===== src/rtl/btn_press_decoder_pkg.sv =====
// Shared types and defaults for the push-button front end.
package btn_pkg;

   typedef enum logic [2:0] {IDLE, DEB_PRESS, HELD, LONG_HELD, DEB_REL} state_t;
   typedef enum logic {SHORT, LONG} kind_t;

   localparam int DEF_DEBOUNCE_CYCLES = 1_000_000;
   localparam int DEF_LONG_CYCLES     = 50_000_000;

   // A short tap counts the user value up, a long hold counts it down; both wrap mod 8.
   function automatic logic [2:0] step_value(input logic [2:0] v, input kind_t k);
      return (k == SHORT) ? v + 3'd1 : v - 3'd1;
   endfunction

endpackage


===== src/rtl/btn_press_decoder_if.sv =====
// Button input plus decoded level, strobes and user value.
interface btn_press_decoder_if;
   logic       btn;
   logic       pressed;
   logic       short_pulse;
   logic       long_pulse;
   logic [2:0] value;

   modport master (input btn, output pressed, short_pulse, long_pulse, value);
   modport slave  (output btn, input pressed, short_pulse, long_pulse, value);
endinterface


===== src/rtl/btn_press_decoder_sync.sv =====
// Two-flop synchronizer for asynchronous button inputs.
module btn_sync (
   input  logic clk,
   input  logic reset,
   input  logic d,
   output logic q
);
   logic sync_p0;
   logic sync_p1;

   always_ff @(posedge clk or negedge reset) begin
      if (!reset) begin
         sync_p0 <= 1'b0;
         sync_p1 <= 1'b0;
      end else begin
         sync_p0 <= d;
         sync_p1 <= sync_p0;
      end
   end

   assign q = sync_p1;
endmodule


===== src/rtl/btn_press_decoder.sv =====
// Debounces the button and classifies each press as short or long,
// stepping a 3-bit user value up on short taps and down on long holds.
module btn_press_decoder
   import btn_pkg::*;
#(
   parameter int DEBOUNCE_CYCLES = DEF_DEBOUNCE_CYCLES,
   parameter int LONG_CYCLES     = DEF_LONG_CYCLES
) (
   input logic                 clk,
   input logic                 reset,
   btn_press_decoder_if.master bus
);
   localparam int DEB_W  = $clog2(DEBOUNCE_CYCLES);
   localparam int HOLD_W = $clog2(LONG_CYCLES);
   localparam logic [DEB_W-1:0]  DEB_LAST  = DEB_W'(DEBOUNCE_CYCLES - 1);
   localparam logic [HOLD_W-1:0] HOLD_LAST = HOLD_W'(LONG_CYCLES - 1);

   logic              btn_s;
   state_t            state;
   kind_t             kind;
   logic [DEB_W-1:0]  deb_cnt;
   logic [HOLD_W-1:0] hold_cnt;
   logic              pressed_r;
   logic              short_r;
   logic              long_r;
   logic [2:0]        value_r;

   btn_sync u_sync (
      .clk   (clk),
      .reset (reset),
      .d     (bus.btn),
      .q     (btn_s)
   );

   always_ff @(posedge clk or negedge reset) begin
      if (!reset) begin
         state     <= IDLE;
         kind      <= SHORT;
         deb_cnt   <= '0;
         hold_cnt  <= '0;
         pressed_r <= 1'b0;
         short_r   <= 1'b0;
         long_r    <= 1'b0;
         value_r   <= 3'b000;
      end else begin
         short_r <= 1'b0;
         long_r  <= 1'b0;
         unique case (state)
            IDLE: begin
               if (btn_s) begin
                  state   <= DEB_PRESS;
                  deb_cnt <= '0;
               end
            end
            DEB_PRESS: begin
               if (!btn_s) begin
                  state <= IDLE;
               end else if (deb_cnt == DEB_LAST) begin
                  state     <= HELD;
                  pressed_r <= 1'b1;
                  hold_cnt  <= '0;
               end else begin
                  deb_cnt <= deb_cnt + DEB_W'(1);
               end
            end
            HELD: begin
               if (!btn_s) begin
                  state   <= DEB_REL;
                  deb_cnt <= '0;
                  kind    <= SHORT;
               end else if (hold_cnt == HOLD_LAST) begin
                  state   <= LONG_HELD;
                  long_r  <= 1'b1;
                  value_r <= step_value(value_r, LONG);
               end else begin
                  hold_cnt <= hold_cnt + HOLD_W'(1);
               end
            end
            LONG_HELD: begin
               if (!btn_s) begin
                  state   <= DEB_REL;
                  deb_cnt <= '0;
                  kind    <= LONG;
               end
            end
            DEB_REL: begin
               // A bounce resumes the held state with hold_cnt frozen, so no second long strobe.
               if (btn_s) begin
                  state <= (kind == SHORT) ? HELD : LONG_HELD;
               end else if (deb_cnt == DEB_LAST) begin
                  state     <= IDLE;
                  pressed_r <= 1'b0;
                  if (kind == SHORT) begin
                     short_r <= 1'b1;
                     value_r <= step_value(value_r, SHORT);
                  end
               end else begin
                  deb_cnt <= deb_cnt + DEB_W'(1);
               end
            end
            default: state <= IDLE;
         endcase
      end
   end

   assign bus.pressed     = pressed_r;
   assign bus.short_pulse = short_r;
   assign bus.long_pulse  = long_r;
   assign bus.value       = value_r;
endmodule

===== src/flat_wrapper.sv =====
// flat-port wrapper written by rule: the top's interface ports become plain ports
module btn_press_decoder_flat import btn_pkg::*;
#(
   parameter int DEBOUNCE_CYCLES = DEF_DEBOUNCE_CYCLES,
   parameter int LONG_CYCLES     = DEF_LONG_CYCLES
)
  (clk, reset, bus_btn, bus_pressed, bus_short_pulse, bus_long_pulse, bus_value);
  btn_press_decoder_if bus_i ();
  input logic clk;
  input logic reset;
  input wire logic [$bits(bus_i.btn)-1:0] bus_btn;
  output wire logic [$bits(bus_i.pressed)-1:0] bus_pressed;
  output wire logic [$bits(bus_i.short_pulse)-1:0] bus_short_pulse;
  output wire logic [$bits(bus_i.long_pulse)-1:0] bus_long_pulse;
  output wire logic [$bits(bus_i.value)-1:0] bus_value;
  assign bus_i.btn = bus_btn;
  assign bus_pressed = bus_i.pressed;
  assign bus_short_pulse = bus_i.short_pulse;
  assign bus_long_pulse = bus_i.long_pulse;
  assign bus_value = bus_i.value;
  btn_press_decoder #(.DEBOUNCE_CYCLES(DEBOUNCE_CYCLES), .LONG_CYCLES(LONG_CYCLES)) u_core (.clk(clk), .reset(reset), .bus(bus_i));
endmodule

===== config.mk =====
export PLATFORM = asap7
export DESIGN_NAME = btn_press_decoder_flat
export DESIGN_NICKNAME = d
export VERILOG_FILES = /design/src/rtl/btn_press_decoder_pkg.sv /design/src/rtl/btn_press_decoder_if.sv /design/src/rtl/btn_press_decoder_sync.sv /design/src/rtl/btn_press_decoder.sv /design/src/flat_wrapper.sv
export SDC_FILE = /design/constraint.sdc
export NUM_CORES = 1
export LEC_CHECK = 0
export BUFFER_PORTS_ARGS = -buffer_cell BUFx4_ASAP7_75t_R
export CAP_MARGIN = 10
export CORE_ASPECT_RATIO = 0.9
export CORE_MARGIN = 1.5
export CORE_UTILIZATION = 64
export CORNER = TC
export CTS_BUF_LIST = BUFx8_ASAP7_75t_R
export CTS_CLUSTER_SIZE = 20
export DETAILED_ROUTE_END_ITERATION = 16
export PLACE_DENSITY = 0.82
export SYNTH_ARGS = -nofsm -noshare
export SYNTH_HDL_FRONTEND = slang
export SYNTH_SLANG_ARGS = --single-unit

===== constraint.sdc =====
# times in ps, capacitances in fF
create_clock -name clk -period 384 [get_ports clk]
set_input_delay 76.8 -clock clk [delete_from_list [all_inputs] [get_ports clk]]
set_output_delay 76.8 -clock clk [all_outputs]
set_load 3 [all_outputs]

==> flow_metrics.env <==
export IMPL_max_slew_margin_rel=0.531
export IMPL_startpoint_type="register"
export IMPL_clock_sinks=58
export IMPL_cp_depth=6
export IMPL_avgSynthCellArea_sq_um=0.141
export IMPL_root_buffer="BUFx8"
export IMPL_clk_latency_ps=52
export IMPL_cts_htree_levels=3
export IMPL_fmax_mhz=2730
export IMPL_period_minus_slack_ps=366
export IMPL_vdd_drop_max_v=0.00294
export IMPL_cp_required_ps=417
export IMPL_critPathMaxStageDelay_ps=72
export IMPL_drive_gt1_frac=0.230
export IMPL_crit_path_top_delay_cell="DFFASRHQNx1"
export IMPL_skew_ps=3.07
export IMPL_grt_pass1_wl_mm=1.39
export IMPL_hold_violations=0
export IMPL_crit_top_cell="OR4x1"
export IMPL_fillCellCount=374
export IMPL_critical_path_top_delay_family="simple AND/OR/NAND/NOR gates"
export IMPL_drt_pass1_iterations=3
export IMPL_cts_setup_buffers=0
export IMPL_max_cap_viol_count=0
export IMPL_cts_buffer_depth=2
export IMPL_ios=9
export IMPL_dieWidth_um=12.3
export IMPL_ant_nets=0
export IMPL_path_buf_inv=0
export IMPL_rsz0062_at_grt="no"
export IMPL_status="finished clean"
export IMPL_synth_ff_type="DFFASRHQNx1"
export IMPL_cts_buffers=9
export IMPL_antenna_cells=0
export IMPL_cp_cell_sequence="OR4x1 > OR4x1 > OR3x1 > OR3x1 > OR4x1 > AOI21x1"
export IMPL_wl_per_cell_um=1.70
export IMPL_drc=0
export IMPL_fin_nets=434
export IMPL_synth_most_common_cell="DFFASRHQNx1"
export IMPL_hp_class="primary input to register"
export IMPL_grt_usage=0.0761
export IMPL_synthTopCellsByCount="DFFASRHQNx1 (58), INVx1 (37), AND3x1 (30)"
export IMPL_syn_to_final_growth_pct=14.1
export IMPL_drt_iter0_drc=128
export IMPL_start_util=0.665
export IMPL_finalPower_mw=0.436
export IMPL_worst_setup_path_end_kind="register"
export IMPL_postCtsResizedCells=0
export IMPL_ys_async_sr_fraction=1.00
export IMPL_wl_m4_um=96
export IMPL_worstHoldPathCells=1
export IMPL_cp_arrival_ps=399
export IMPL_post_dp_hpwl_um=608
export IMPL_grt_max_degree=59
export IMPL_seq_area_frac_synth=0.440
export IMPL_port_buffers=8
export IMPL_syn_inst=355
export IMPL_synth_distinct_cells=33
export IMPL_cts_tree="built"
export IMPL_yosys_warnings=1
export IMPL_wl_m3_um=401
export IMPL_yosysTopAreaCell="DFFASRHQNx1"
export IMPL_multi_input_area_sq_um=24.9
export IMPL_finalCritPeriodShare=0.954
export IMPL_holdWs_ps=34.5
export IMPL_syn_area_sq_um=50.0
export IMPL_yosys_top_cells_area="DFFASRHQNx1 (44%), AND3x1 (5.2%), OR3x1 (4.7%)"
export IMPL_rr_worst_depth=6
export IMPL_leakage_nw=42.6
export IMPL_synth_top_area_share=0.440
export IMPL_fp_row_count=30
export IMPL_drt_m2_wl_um=328
export IMPL_setup_tns_ps=0
export IMPL_tightest_slew_ps=150
export IMPL_routed_top_layer="M5"
export IMPL_via_per_inst=7.15
export IMPL_die_h_um=11.4
export IMPL_place_congestion=0.556
export IMPL_setup_viol=0
export IMPL_worst_path_max_fanout=7
export IMPL_seq_area_sq_um=22.0
export IMPL_cts_clk_slew_worst_paths_ps=15
export IMPL_drv_slew=0
export IMPL_drt_wl_total_um=841
export IMPL_num_vias=3539
export IMPL_power_density_nw_per_um2=7640
export IMPL_dieArea_sq_um=140
export IMPL_grt_pass1_vias=3096
export IMPL_core_area_sq_um=75.2
export IMPL_holdBufCountCts=0
export IMPL_synth_seq_cells=58
export IMPL_crit_type="register to register"
export IMPL_grt_ovfl_total=0
## flip-flops by register name (all words and copies together) (netlist names)
| register | count |
|---|---|
| u_core.bus.long_pulse | 1 |
| u_core.bus.pressed | 1 |
| u_core.bus.short_pulse | 1 |
| u_core.bus.value | 3 |
| u_core.deb_cnt | 20 |
| u_core.hold_cnt | 26 |
| u_core.kind | 1 |
| u_core.state | 3 |
| u_core.u_sync.q | 1 |
| u_core.u_sync.sync_p0 | 1 |
## path summary, 6_finish.rpt
kind / from / end / slack, ps
setup / recovery: u_core.deb_cnt[0] / u_core.deb_cnt[18] / 18
hold / removal: bus_btn / u_core.u_sync.sync_p0 / 34
setup reg to reg: u_core.deb_cnt[0] / u_core.deb_cnt[18] / 18
hold reg to reg: u_core.u_sync.sync_p0 / u_core.u_sync.q / 50
max in group asynchronous: reset / u_core.hold_cnt[17] / 295
min in group asynchronous: reset / u_core.deb_cnt[9] / 45
## worst register-to-register path, delay by kind of cell, from the launching register on
| kind | cells | stage delay (ps) |
|---|---|---|
| AO/OA/AOI/OAI | 1 | 14 |
| flip-flops | 1 | 72 |
| AND/OR/NAND/NOR | 5 | 261 |
## power by group
group	total (mW)	switching [mW]	leakage (nW)	internal, mW
combinational	0.146	0.0947	31.6	0.0509
sequential	0.134	0.0114	8.38	0.123
clock	0.156	0.0654	2.62	0.0910
total	0.436	0.172	42.6	0.264
## placed cells by master, fill, tap and decap left out, types with 5 or more instances in the layout
cell type	count
BUFx3	16
INVx1	39
AND2x2	16
AND4x1	11
NOR2x1	14
OA21x2	6
BUFx8	10
TIEHIx1	58
AND3x1	30
OR3x1	27
AOI21x1	8
OR2x2	18
XNOR2x2	10
OR4x1	17
AO21x1	23
OAI21x1	16
NAND2x1	15
DFFASRHQNx1	58
OR5x1	5
BUFx4	8
## stage by stage
stage,worst slack [ps],instance area (sq um),std cells,utilization
4_1_cts,20.9,57.1,495,0.759
5_1_grt,8.32,57.1,495,0.759
2_1_floorplan,24.9,52.5,412,-
3_3_place_gp,25.5,55.1,480,0.732
3_5_place_dp,20.8,55.1,480,0.732
6_report,17.5,57.1,495,0.759
## per-layer routing
layer	GRT usage	vias up
M7	0	-
M6	0	0
M5	0.0241	0
M4	0.0180	14
M3	0.141	237
M2	0.191	1950
M1	-	1338
## area by class of cell
class	instances	share of cell area
Multi-Input combinational cell	243	0.437
Sequential cell	58	0.385
Tie cell	58	0.0444
Timing Repair Buffer	24	0.0388
Clock buffer	10	0.0307
Tap cell	60	0.0307
Inverter	37	0.0284
Clock inverter	5	0.00485
## kinds of logic (layout without fill, tap and decap cells)
logic type | Yosys count | after routing | share of synthesized area
simple gates | 166 | 166 | 0.317
compound gates | 64 | 64 | 0.140
flops | 58 | 58 | 0.440
buf+inv | 53 | 76 | 0.0609
xor+xnor | 13 | 13 | 0.0417
other cells | 1 | 58 | 0.000874
Power figures use the tool's default switching activity.
